<file path="config.mk">
export PLATFORM = asap7
export DESIGN_NAME = rr_grant_enc4_flat
export DESIGN_NICKNAME = d
export VERILOG_FILES = /design/src/rtl/rr_grant_pkg.sv /design/src/rtl/rr_grant_enc4_if.sv /design/src/rtl/rr_grant_enc4_pick4.sv /design/src/rtl/rr_grant_enc4.sv /design/src/flat_wrapper.sv
export SDC_FILE = /design/constraint.sdc
export NUM_CORES = 1
export LEC_CHECK = 0
export BUFFER_PORTS_ARGS = -buffer_cell BUFx4_ASAP7_75t_R
export CAP_MARGIN = 20
export CORE_UTILIZATION = 35
export CORNER = BC
export CTS_CLUSTER_DIAMETER = 15
export DETAILED_ROUTE_END_ITERATION = 8
export PLACE_DENSITY = 0.62
export SLEW_MARGIN = 0
export SYNTH_ARGS = -nofsm -noshare
export SYNTH_HDL_FRONTEND = slang
export SYNTH_SLANG_ARGS = --single-unit
</file>
<file path="constraint.sdc">
# times in ps, capacitances in fF
create_clock -name clk -period 204 [get_ports clk]
set_input_delay 10.2 -clock clk [delete_from_list [all_inputs] [get_ports clk]]
set_output_delay 10.2 -clock clk [all_outputs]
set_load 10 [all_outputs]
</file>
<file path="src/rtl/rr_grant_pkg.sv">
// Shared types and constants for the 4-requester round-robin grant encoder.
package rr_grant_pkg;

  localparam int unsigned NREQ  = 4;
  localparam int unsigned IDX_W = 2;

  typedef logic [IDX_W-1:0] idx_t;

  typedef enum logic [0:0] {
    IDLE  = 1'b0,
    GRANT = 1'b1
  } state_t;

  // Previous owner after reset; makes requester 0 the first one searched.
  localparam idx_t RESET_LAST = 2'd3;

endpackage

</file>
<file path="src/rtl/rr_grant_enc4_if.sv">
// Request/grant bundle between the requesters and the round-robin encoder.
interface rr_grant_enc4_if;
  import rr_grant_pkg::*;

  logic [NREQ-1:0] req;
  logic            done;
  idx_t            gnt_idx;
  logic            gnt_valid;
  logic            timeout;
  logic            busy;

  modport master (
    output req, done,
    input  gnt_idx, gnt_valid, timeout, busy
  );

  modport slave (
    input  req, done,
    output gnt_idx, gnt_valid, timeout, busy
  );

endinterface

</file>
<file path="src/rtl/rr_grant_enc4_pick4.sv">
// Rotating-priority search: first set request after 'last', wrapping modulo 4.
module rr_pick4
  import rr_grant_pkg::*;
(
  input  logic [NREQ-1:0] req,
  input  idx_t            last,
  output idx_t            idx,
  output logic            any
);

  logic found;
  idx_t cand;

  always_comb begin
    idx   = '0;
    found = 1'b0;
    cand  = '0;
    // Offset NREQ wraps back onto 'last', so the previous owner is tried last.
    for (int unsigned i = 1; i <= NREQ; i++) begin
      cand = last + idx_t'(i);
      if (!found && req[cand]) begin
        idx   = cand;
        found = 1'b1;
      end
    end
  end

  assign any = |req;

endmodule

</file>
<file path="src/rtl/rr_grant_enc4.sv">
// Round-robin arbiter for 4 requesters with registered binary grant index,
// grant hold/release control and a hold-limit timeout.
module rr_grant_enc4
  import rr_grant_pkg::*;
#(
  parameter  int unsigned MAX_HOLD = 16,
  localparam int unsigned CNT_W    = $clog2(MAX_HOLD + 1)
) (
  input logic            clk,
  input logic            rst,
  rr_grant_enc4_if.slave bus
);

  state_t           state;
  idx_t             last;
  idx_t             gnt_idx_q;
  logic             timeout_q;
  logic [CNT_W-1:0] hold_cnt;

  idx_t pick_last;
  idx_t pick_idx;
  logic pick_any;
  logic owner_req;
  logic at_limit;
  logic release_now;
  logic force_rel;

  // While granting, the current owner becomes 'last' for same-edge re-arbitration.
  assign pick_last = (state == GRANT) ? gnt_idx_q : last;

  rr_pick4 u_pick (
    .req  (bus.req),
    .last (pick_last),
    .idx  (pick_idx),
    .any  (pick_any)
  );

  assign owner_req   = bus.req[gnt_idx_q];
  assign at_limit    = (hold_cnt == CNT_W'(MAX_HOLD - 1));
  assign release_now = (state == GRANT) && (bus.done || !owner_req || at_limit);
  assign force_rel   = (state == GRANT) && !bus.done && owner_req && at_limit;

  always_ff @(posedge clk) begin
    if (rst) begin
      state     <= IDLE;
      last      <= RESET_LAST;
      gnt_idx_q <= '0;
      timeout_q <= 1'b0;
      hold_cnt  <= '0;
    end else begin
      timeout_q <= force_rel;
      case (state)
        IDLE: begin
          if (pick_any) begin
            state     <= GRANT;
            gnt_idx_q <= pick_idx;
            hold_cnt  <= '0;
          end
        end
        GRANT: begin
          if (release_now) begin
            last     <= gnt_idx_q;
            hold_cnt <= '0;
            if (pick_any) begin
              gnt_idx_q <= pick_idx;
            end else begin
              state <= IDLE;
            end
          end else if (hold_cnt != CNT_W'(MAX_HOLD)) begin
            hold_cnt <= hold_cnt + CNT_W'(1);
          end
        end
        default: state <= IDLE;
      endcase
    end
  end

  assign bus.gnt_idx   = gnt_idx_q;
  assign bus.gnt_valid = (state == GRANT);
  assign bus.busy      = (state == GRANT);
  assign bus.timeout   = timeout_q;

endmodule

</file>
<file path="src/flat_wrapper.sv">
// flat-port wrapper written by rule: the top's interface ports become plain ports
module rr_grant_enc4_flat import rr_grant_pkg::*;
#(
  parameter  int unsigned MAX_HOLD = 16,
  localparam int unsigned CNT_W    = $clog2(MAX_HOLD + 1)
)
  (clk, rst, bus_req, bus_done, bus_gnt_idx, bus_gnt_valid, bus_timeout, bus_busy);
  rr_grant_enc4_if bus_i ();
  input logic clk;
  input logic rst;
  input wire logic [$bits(bus_i.req)-1:0] bus_req;
  input wire logic [$bits(bus_i.done)-1:0] bus_done;
  output wire logic [$bits(bus_i.gnt_idx)-1:0] bus_gnt_idx;
  output wire logic [$bits(bus_i.gnt_valid)-1:0] bus_gnt_valid;
  output wire logic [$bits(bus_i.timeout)-1:0] bus_timeout;
  output wire logic [$bits(bus_i.busy)-1:0] bus_busy;
  assign bus_i.req = bus_req;
  assign bus_i.done = bus_done;
  assign bus_gnt_idx = bus_i.gnt_idx;
  assign bus_gnt_valid = bus_i.gnt_valid;
  assign bus_timeout = bus_i.timeout;
  assign bus_busy = bus_i.busy;
  rr_grant_enc4 #(.MAX_HOLD(MAX_HOLD)) u_core (.clk(clk), .rst(rst), .bus(bus_i));
endmodule
</file>
==> flow_summary.yaml, run 1 <==
setup_path:
  ff2ff_path_depth: 6
  criticalPathCategory: "flop to flop"
  worstPathMaxFanout: 10
  worstPathRequired_ps: 226
  critical_path.top_delay_family: "compound AO/OA/AOI/OAI gates"
  path_cells: "AND2x2, AO21x1, AOI22x1, OR5x1, OA211x2, NOR2x2"
  critPathBufInv: 0
  rr_endpoint: "u_core.hold_cnt[2]$_SDFFE_PP0P_"
  r2r_slack_ps: 20
  timing.rr.start: "u_core.bus.gnt_idx[0]$_SDFFE_PP0P_"
  worst_path_max_delay_cell: "DFFHQNx1"
  worst_setup_path_start_kind: "flop"
  arrival_ps: 207
  crit_path_end_kind: "flop"
  slowest_delay_ps: 47
clock_network:
  clk_path_buf_depth: 2
  clk_latency_ps: 30
  root_buffer: "BUFx2"
  holdBufCountCts: 1
  clk_pin_slew_ps: 16
  cts.sinks: 11
  cts_tree: "done"
  cts_inserted_buffers: 3
  postCtsSetupBuffers: 0
  cts.htree.levels: 1
  cts_resized: 0
power:
  p_per_area_nw_per_um2: 17200
  leakage_nw: 7.88
  ir_worst_vdd_uv: 8940
placed_design:
  place.port_buffers: 11
  hpwl_um: 156
  dp_slack_ps: 16.4
  gp_congestion: 0.477
yosys:
  synth_cell_types: 27
  synth_top_area_share_pct: 28.7
  synth_top_cell_by_area: "DFFHQNx1"
  synthesis.area_um2: 11.2
  syn_area_per_cell_um2: 0.116
  synth_seq_area_share_pct: 28.7
  synth-seq-cells: 11
  syn_nets: 103
  netlist_instances: 96
  yosys-top-cells-area: "DFFHQNx1, AO21x1, NAND2x1"
  yosysWarnings: 1
global_routing:
  overflow: 0
  grt_use_total_pct: 4.37
  first_global_vias: 832
  grt_max_degree: 11
  grt_first_pass_wirelength_um: 339
worst_hold_path:
  min_path_type: "input pin to flop"
  holdPathEnd: "u_core.hold_cnt[1]$_SDFFE_PP0P_"
  min-delay-start: "rst"
  hold_depth: 3
die:
  fp-row-count: 20
  initial_utilization_pct: 36.8
  io_pins: 12
  die_h_um: 7.65
  die_area_um2: 58.5
  core_um2: 30.3
  die_w_um: 7.65
detailed_routing:
  num_vias: 870
  drc: 0
  ant_nets: 0
  routed_wl_um: 193
  drt-pass1-iter-count: 2
  drt_iter0_markers: 48
  vias_per_cell: 5.72
  avgRoutedWirePerCell_um: 1.27
timing:
  setup_ws_ps: 19.7
  final.setup.tns_ps: 0
  whs_ps: 8.23
  rsz0062_at_grt: "no"
  slew_headroom_pct: 81.0
  setup_viol: 0
  worstMarginPinSlew_ps: 60.7
  max_freq_mhz: 5430
  slew_viol_final: 0
  fin_crit_ps: 184
  hold_viol: 0
  timing.final.crit_share_pct: 90.3
  fin_skew_ps: 1.85
cells_and_area:
  fin_util_pct: 45.8
  drive_gt1_share_pct: 35.7
  antenna_cells: 0
  area_growth_syn_to_layout_pct: 24.3
  nets: 120
status:
  outcome: "complete, no violations"
job:
  cap_viol_max_count: 0
layer usage:
| metal | vias up | routed length [um] | GRT usage, % |
|---|---|---|---|
| M1 | 365 | - | - |
| M3 | 45 | 95 | 8.74 |
| M6 | 0 | 0 | 0 |
| M2 | 449 | 75 | 9.76 |
| M5 | 0 | 7 | 2.16 |
| M7 | - | 0 | 0 |
| M4 | 11 | 14 | 0.636 |
where the power goes:
| part | leakage, nW | total [mW] | internal [mW] | switching [mW] |
|---|---|---|---|---|
| sequential | 1.73 | 0.0941 | 0.0885 | 0.00561 |
| clock | 0.174 | 0.0544 | 0.0260 | 0.0284 |
| combinational | 5.98 | 0.0904 | 0.0395 | 0.0509 |
registers in the layout, indices dropped and copies added (netlist names):
register,flops
u_core.hold_cnt,5
u_core.bus.gnt_idx,2
u_core.last,2
u_core.bus.busy,1
u_core.bus.timeout,1
metrics by stage:
step           std cells  instance area [um2]  total power [mW]
2_1_floorplan         96                 11.2             0.168
3_3_place_gp         147                 13.5             0.187
3_5_place_dp         147                 13.5             0.187
4_1_cts              152                 13.9             0.240
5_1_grt              152                 13.9             0.246
6_report             152                 13.9             0.239
tightest hold or removal path, cell delays in order:
cell and delay, ps:
BUFx2 10, BUFx4 21, AOI21x1 7
worst max path at each step:
stage	startpoint	to	slack, ps	depth (start not counted)
after floorplan	u_core.bus.gnt_idx[0]$_SDFFE_PP0P_	u_core.hold_cnt[2]$_SDFFE_PP0P_	1	6
after global placement	u_core.bus.gnt_idx[0]$_SDFFE_PP0P_	u_core.hold_cnt[2]$_SDFFE_PP0P_	21	6
after detailed placement	u_core.bus.gnt_idx[0]$_SDFFE_PP0P_	u_core.hold_cnt[2]$_SDFFE_PP0P_	16	6
after CTS	u_core.bus.gnt_idx[0]$_SDFFE_PP0P_	u_core.hold_cnt[2]$_SDFFE_PP0P_	20	6
after global routing	u_core.bus.gnt_idx[0]$_SDFFE_PP0P_	u_core.hold_cnt[2]$_SDFFE_PP0P_	15	6
final	u_core.bus.gnt_idx[0]$_SDFFE_PP0P_	u_core.hold_cnt[2]$_SDFFE_PP0P_	20	6
final cells by class:
| cell class | instances | area, um2 |
|---|---|---|
| clock buffer | 4 | 0.292 |
| fill | 168 | 16.4 |
| inverter | 13 | 0.612 |
| multi-input combinational | 67 | 6.97 |
| sequential | 11 | 3.21 |
| tap | 40 | 1.17 |
| timing repair buffer | 17 | 1.63 |
cells in the final DEF (no fill, tap or decap), drive strengths merged, types with 3 or more instances in the layout:
cell type,synthesis,routed
AO21,9,9
INV,13,13
NOR2,7,7
AND2,5,5
OR3,7,7
NAND2,9,9
OA21,4,4
AOI21,3,3
DFFHQN,11,11
BUF,5,21
OAI21,4,4
cell usage after synthesis:
cell	number
AND2x2	5
AND3x1	2
AND5x1	2
AO21x1	9
AO221x1	1
AO32x1	2
AOI211x1	2
AOI21x1	3
AOI22x1	1
BUFx2	4
BUFx3	1
DFFHQNx1	11
INVx1	10
INVx2	3
NAND2x1	9
NOR2x1	6
NOR2x2	1
NOR3x1	1
OA211x2	2
OA21x2	4
OAI21x1	4
OAI22x1	2
OR2x2	2
OR3x1	5
OR3x4	2
OR4x1	1
OR5x1	1
logic make-up (layout without fill, tap and decap cells):
family,count (synthesis),after routing,share of synthesized area [%]
and+or+nand+nor,37,37,31.9
AOI/OAI and AO/OA,30,30,30.5
buffers and inverters,18,34,8.88
DFF,11,11,28.7
Power figures use the tool's default switching activity.
==> run 2, diff against run 1 <==
--- a/config.mk
+++ b/config.mk
@@ -11,7 +11,8 @@
 export CORNER = BC
 export CTS_CLUSTER_DIAMETER = 15
 export DETAILED_ROUTE_END_ITERATION = 8
-export PLACE_DENSITY = 0.62
+export PLACE_DENSITY = 0.51
+export RECOVER_POWER = 25
 export SLEW_MARGIN = 0
 export SYNTH_ARGS = -nofsm -noshare
 export SYNTH_HDL_FRONTEND = slang
==> run 2 against run 1 <==
Setup slack worse by 6.1 ps. Core utilization fell by 0.19 points. Total power fell by 0.33%. Count of clock-buffer cells in the layout stayed put. First-iteration DRC count rose by 6.3%.
==> flow_summary.yaml, run 2 (same netlist as run 1, synthesis figures left out) <==
status:
  outcome: "complete, no violations"
setup_path:
  r2r_slack_ps: 14
  worstPathRequired_ps: 227
  worst_setup_path_start_kind: "flop"
  criticalPathCategory: "flop to flop"
  arrival_ps: 213
  crit_path_end_kind: "flop"
  worstPathMaxFanout: 10
detailed_routing:
  avgRoutedWirePerCell_um: 1.36
  routed_wl_um: 206
  drt-pass1-iter-count: 3
  num_vias: 864
  vias_per_cell: 5.68
  ant_nets: 0
  drc: 0
  drt_iter0_markers: 51
power:
  ir_worst_vdd_uv: 6610
  power_frac_seq_pct: 39.8
  leakage_nw: 7.90
  internal-power_mw: 0.153
  p_per_area_nw_per_um2: 17200
  clkPwrFrac_pct: 23.0
  sw_frac_of_total_pct: 35.9
  combinationalPowerShare_pct: 37.2
  switchingPower_mw: 0.0854
timing:
  whs_ps: 7.38
  setup_viol: 0
  max_freq_mhz: 5250
  worstMarginPinSlew_ps: 61.8
  hold_viol: 0
  fin_crit_ps: 190
  timing.final.crit_share_pct: 93.4
  rsz0062_at_grt: "no"
  fin_skew_ps: 1.80
  slew_viol_final: 0
  slew_headroom_pct: 80.7
  final.setup.tns_ps: 0
cells_and_area:
  antenna_cells: 0
  final_cell_mix: "DFFHQNx1, INVx1, AO21x1, NAND2x1, BUFx4"
  layout.cells.most_common: "DFFHQNx1"
  area_growth_syn_to_layout_pct: 23.8
  largest_register_ff_count: 5
  fin_util_pct: 45.6
  top_register: "u_core.hold_cnt"
  drive_gt1_share_pct: 35.7
  nets: 120
job:
  cap_viol_max_count: 0
die:
  die_w_um: 7.65
  io_pins: 12
  initial_utilization_pct: 36.8
  core_um2: 30.3
  die_area_um2: 58.5
  die_h_um: 7.65
  fp-row-count: 20
global_routing:
  overflow: 0
  grt_first_pass_wirelength_um: 343
  grt_use_total_pct: 4.70
  first_global_vias: 839
  grt_max_degree: 11
clock_network:
  holdBufCountCts: 1
  cts_tree: "done"
  clk_latency_ps: 30
  root_buffer: "BUFx2"
  cts_resized: 0
  clk_pin_slew_ps: 16
  postCtsSetupBuffers: 0
  clk_path_buf_depth: 2
  cts.htree.levels: 1
  cts_inserted_buffers: 3
  cts.sinks: 11
placed_design:
  gp_congestion: 0.466
  place.port_buffers: 11
  hpwl_um: 160
worst_hold_path:
  min_path_type: "input pin to flop"
run 2: per-stage QoR:
stage	total power, mW	cell area (um2)	std cells	setup slack, ps
floorplan	0.168	11.2	96	1.12
global placement	0.186	13.5	147	15.8
detailed placement	0.186	13.5	147	11.3
CTS	0.240	13.9	152	15.2
global route	0.246	13.8	152	9.55
finish	0.238	13.8	152	13.6
run 2: final cells by class:
class | count | area [um2]
flip-flops and latches | 11 | 3.21
repair buffers | 17 | 1.57
fillers | 167 | 16.5
well taps | 40 | 1.17
multi-input cells | 67 | 6.97
clock buffers | 4 | 0.292
inverters | 13 | 0.612
run 2: worst max-delay path, cell delays in order, from the launching register on:
cell,delay (ps)
DFFHQNx1,52
AND2x2,18
AO21x1,14
AOI22x1,25
OR5x1,36
OA211x2,29
NOR2x2,7
run 2: path summary, 6_finish.rpt:
check	from	cells after the start	endpoint
worst min-delay path	rst	3	u_core.hold_cnt[1]$_SDFFE_PP0P_
worst max register to register	u_core.bus.gnt_idx[0]$_SDFFE_PP0P_	6	u_core.hold_cnt[2]$_SDFFE_PP0P_
worst min register to register	u_core.hold_cnt[4]$_SDFFE_PP0P_	1	u_core.hold_cnt[4]$_SDFFE_PP0P_
worst max-delay path	u_core.bus.gnt_idx[0]$_SDFFE_PP0P_	6	u_core.hold_cnt[2]$_SDFFE_PP0P_
run 2: per-layer routing:
layer	share of wire, %	GRT usage (%)	wire length, um
M2	43	11.1	88
M3	45	7.50	93
M4	6.8	2.47	14
M5	4.9	2.38	10
M6	0	0	0
M7	0	0	0
run 2: power groups by stage:
stage	combinational [mW]	sequential [mW]	clock, mW
after floorplan	0.0709	0.0971	0
after global placement	0.0891	0.0974	0
after detailed placement	0.0890	0.0975	0
after CTS	0.0896	0.0947	0.0561
after global routing	0.0923	0.0950	0.0588
final	0.0885	0.0947	0.0549
==> run 3, diff against run 2 <==
==> constraint.sdc (replaced) <==
# times in ps, capacitances in fF
create_clock -name clk -period 204 [get_ports clk]
set_input_delay 20.4 -clock clk [delete_from_list [all_inputs] [get_ports clk]]
set_output_delay 20.4 -clock clk [all_outputs]
set_load 10 [all_outputs]
==> run 3 against run 2 <==
Count of clock-buffer cells in the layout unchanged. Fmax hardly changed. Setup slack about the same. Via count shrank 0.46%. Sequential cell count unchanged. Sequential share of layout area increased by 0.12 points. Global-route usage about the same. Core utilization decreased by 0.24 points. Critical path depth stayed put. Clock power about the same. Routed wire length stayed put. Critical endpoint unchanged. Largest cell class unchanged. Highest routed layer unchanged.
==> flow_summary.yaml, run 3 (same netlist as run 1, synthesis figures left out) <==
status:
  outcome: "complete, no violations"
die:
  core_um2: 30.3
  fp-row-count: 20
  die_h_um: 7.65
  initial_utilization_pct: 36.8
  die_area_um2: 58.5
  die_w_um: 7.65
  io_pins: 12
global_routing:
  first_global_vias: 833
  grt_use_total_pct: 4.67
  grt_max_degree: 11
  grt_first_pass_wirelength_um: 342
  overflow: 0
detailed_routing:
  drt-pass1-iter-count: 3
  routed_wl_um: 206
  drt_iter0_markers: 37
  avgRoutedWirePerCell_um: 1.36
  ant_nets: 0
  m3WireLength_um: 93
  wirelength_m2_um: 88
  drc: 0
  num_vias: 860
  vias_per_cell: 5.70
  route.m4.wl_um: 14
clock_network:
  clk_path_buf_depth: 2
  cts_resized: 0
  cts.sinks: 11
  postCtsSetupBuffers: 0
  root_buffer: "BUFx2"
  clk_pin_slew_ps: 16
  holdBufCountCts: 0
  clk_latency_ps: 30
  cts_tree: "done"
  cts_inserted_buffers: 3
  cts.htree.levels: 1
cells_and_area:
  nets: 119
  largest_register_ff_count: 5
  fill_cells: 167
  layout.cells.most_common: "DFFHQNx1"
  design_area_um2: 13.7
  top_register: "u_core.hold_cnt"
  drive_gt1_share_pct: 35.1
  stdcell_count: 151
  area_growth_syn_to_layout_pct: 23.1
  final_cell_mix: "DFFHQNx1, INVx1, AO21x1, NAND2x1, BUFx4"
  antenna_cells: 0
timing:
  slew_viol_final: 0
  hold_viol: 0
  final.setup.tns_ps: 0
  fin_skew_ps: 1.80
  setup_viol: 0
  rsz0062_at_grt: "no"
  worstMarginPinSlew_ps: 61.8
  timing.final.crit_share_pct: 93.4
  max_freq_mhz: 5250
  slew_headroom_pct: 80.7
  fin_crit_ps: 190
setup_path:
  worstPathMaxFanout: 10
  arrival_ps: 213
  crit_path_end_kind: "flop"
  r2r_slack_ps: 14
  worstPathRequired_ps: 227
  timing.rr.start: "u_core.bus.gnt_idx[0]$_SDFFE_PP0P_"
  startpoint: "u_core.bus.gnt_idx[0]$_SDFFE_PP0P_"
  worst_setup_path_start_kind: "flop"
  criticalPathCategory: "flop to flop"
placed_design:
  gp_congestion: 0.466
  hpwl_um: 160
  dp.cells: 147
  place.port_buffers: 11
  place_area_um2: 13.5
power:
  p_per_area_nw_per_um2: 17300
  ir_worst_vdd_uv: 6610
  power_mw: 0.238
  leakage_nw: 7.86
job:
  cap_viol_max_count: 0
worst_hold_path:
  min_path_type: "input pin to flop"
  min-delay-start: "rst"
run 3: cell types whose count changed in the layout (fill, tap and decap cells not counted):
cell	before	now
BUFx2	7	6
run 3: metrics by stage:
step	setup slack (ps)	hold WS, ps	util [%]
final	13.6	6.14	45.3
after global routing	9.55	5.07	45.3
after CTS	15.2	5.89	45.5
after detailed placement	11.3	39.2	44.6
after global placement	15.8	39.2	44.6
after floorplan	1.12	37.2	-
run 3: layout make-up:
type                            count  area [um2]  area share, %
Inverter                           13       0.612           4.45
Sequential cell                    11        3.21           23.3
Clock buffer                        4       0.292           2.12
Tap cell                           40        1.17           8.48
Multi-Input combinational cell     67        6.97           50.7
Timing Repair Buffer               16        1.50           10.9
run 3: path summary, 6_finish.rpt:
check / endpoint / cells after the start
worst max-delay path: u_core.hold_cnt[2]$_SDFFE_PP0P_ / 6
worst min register to register: u_core.hold_cnt[4]$_SDFFE_PP0P_ / 1
worst max register to register: u_core.hold_cnt[2]$_SDFFE_PP0P_ / 6
worst min-delay path: u_core.hold_cnt[1]$_SDFFE_PP0P_ / 2
run 3: worst max-delay path: stages, from the launching register on:
cell and delay (ps):
DFFHQNx1 52, AND2x2 18, AO21x1 14, AOI22x1 25, OR5x1 36, OA211x2 29, NOR2x2 7
run 3: metal layers:
metal	up-vias	GRT usage [%]	share of wire (%)
M7	-	0	0
M6	0	0	0
M5	0	2.24	4.4
M4	12	2.47	6.8
M3	36	7.50	45
M2	449	11.1	43
M1	363	-	-
run 3: power by group:
group	leakage [nW]	internal, mW	total [mW]	switching, mW
Combinational	5.96	0.0379	0.0881	0.0502
Sequential	1.73	0.0885	0.0947	0.00625
Clock	0.174	0.0260	0.0549	0.0289
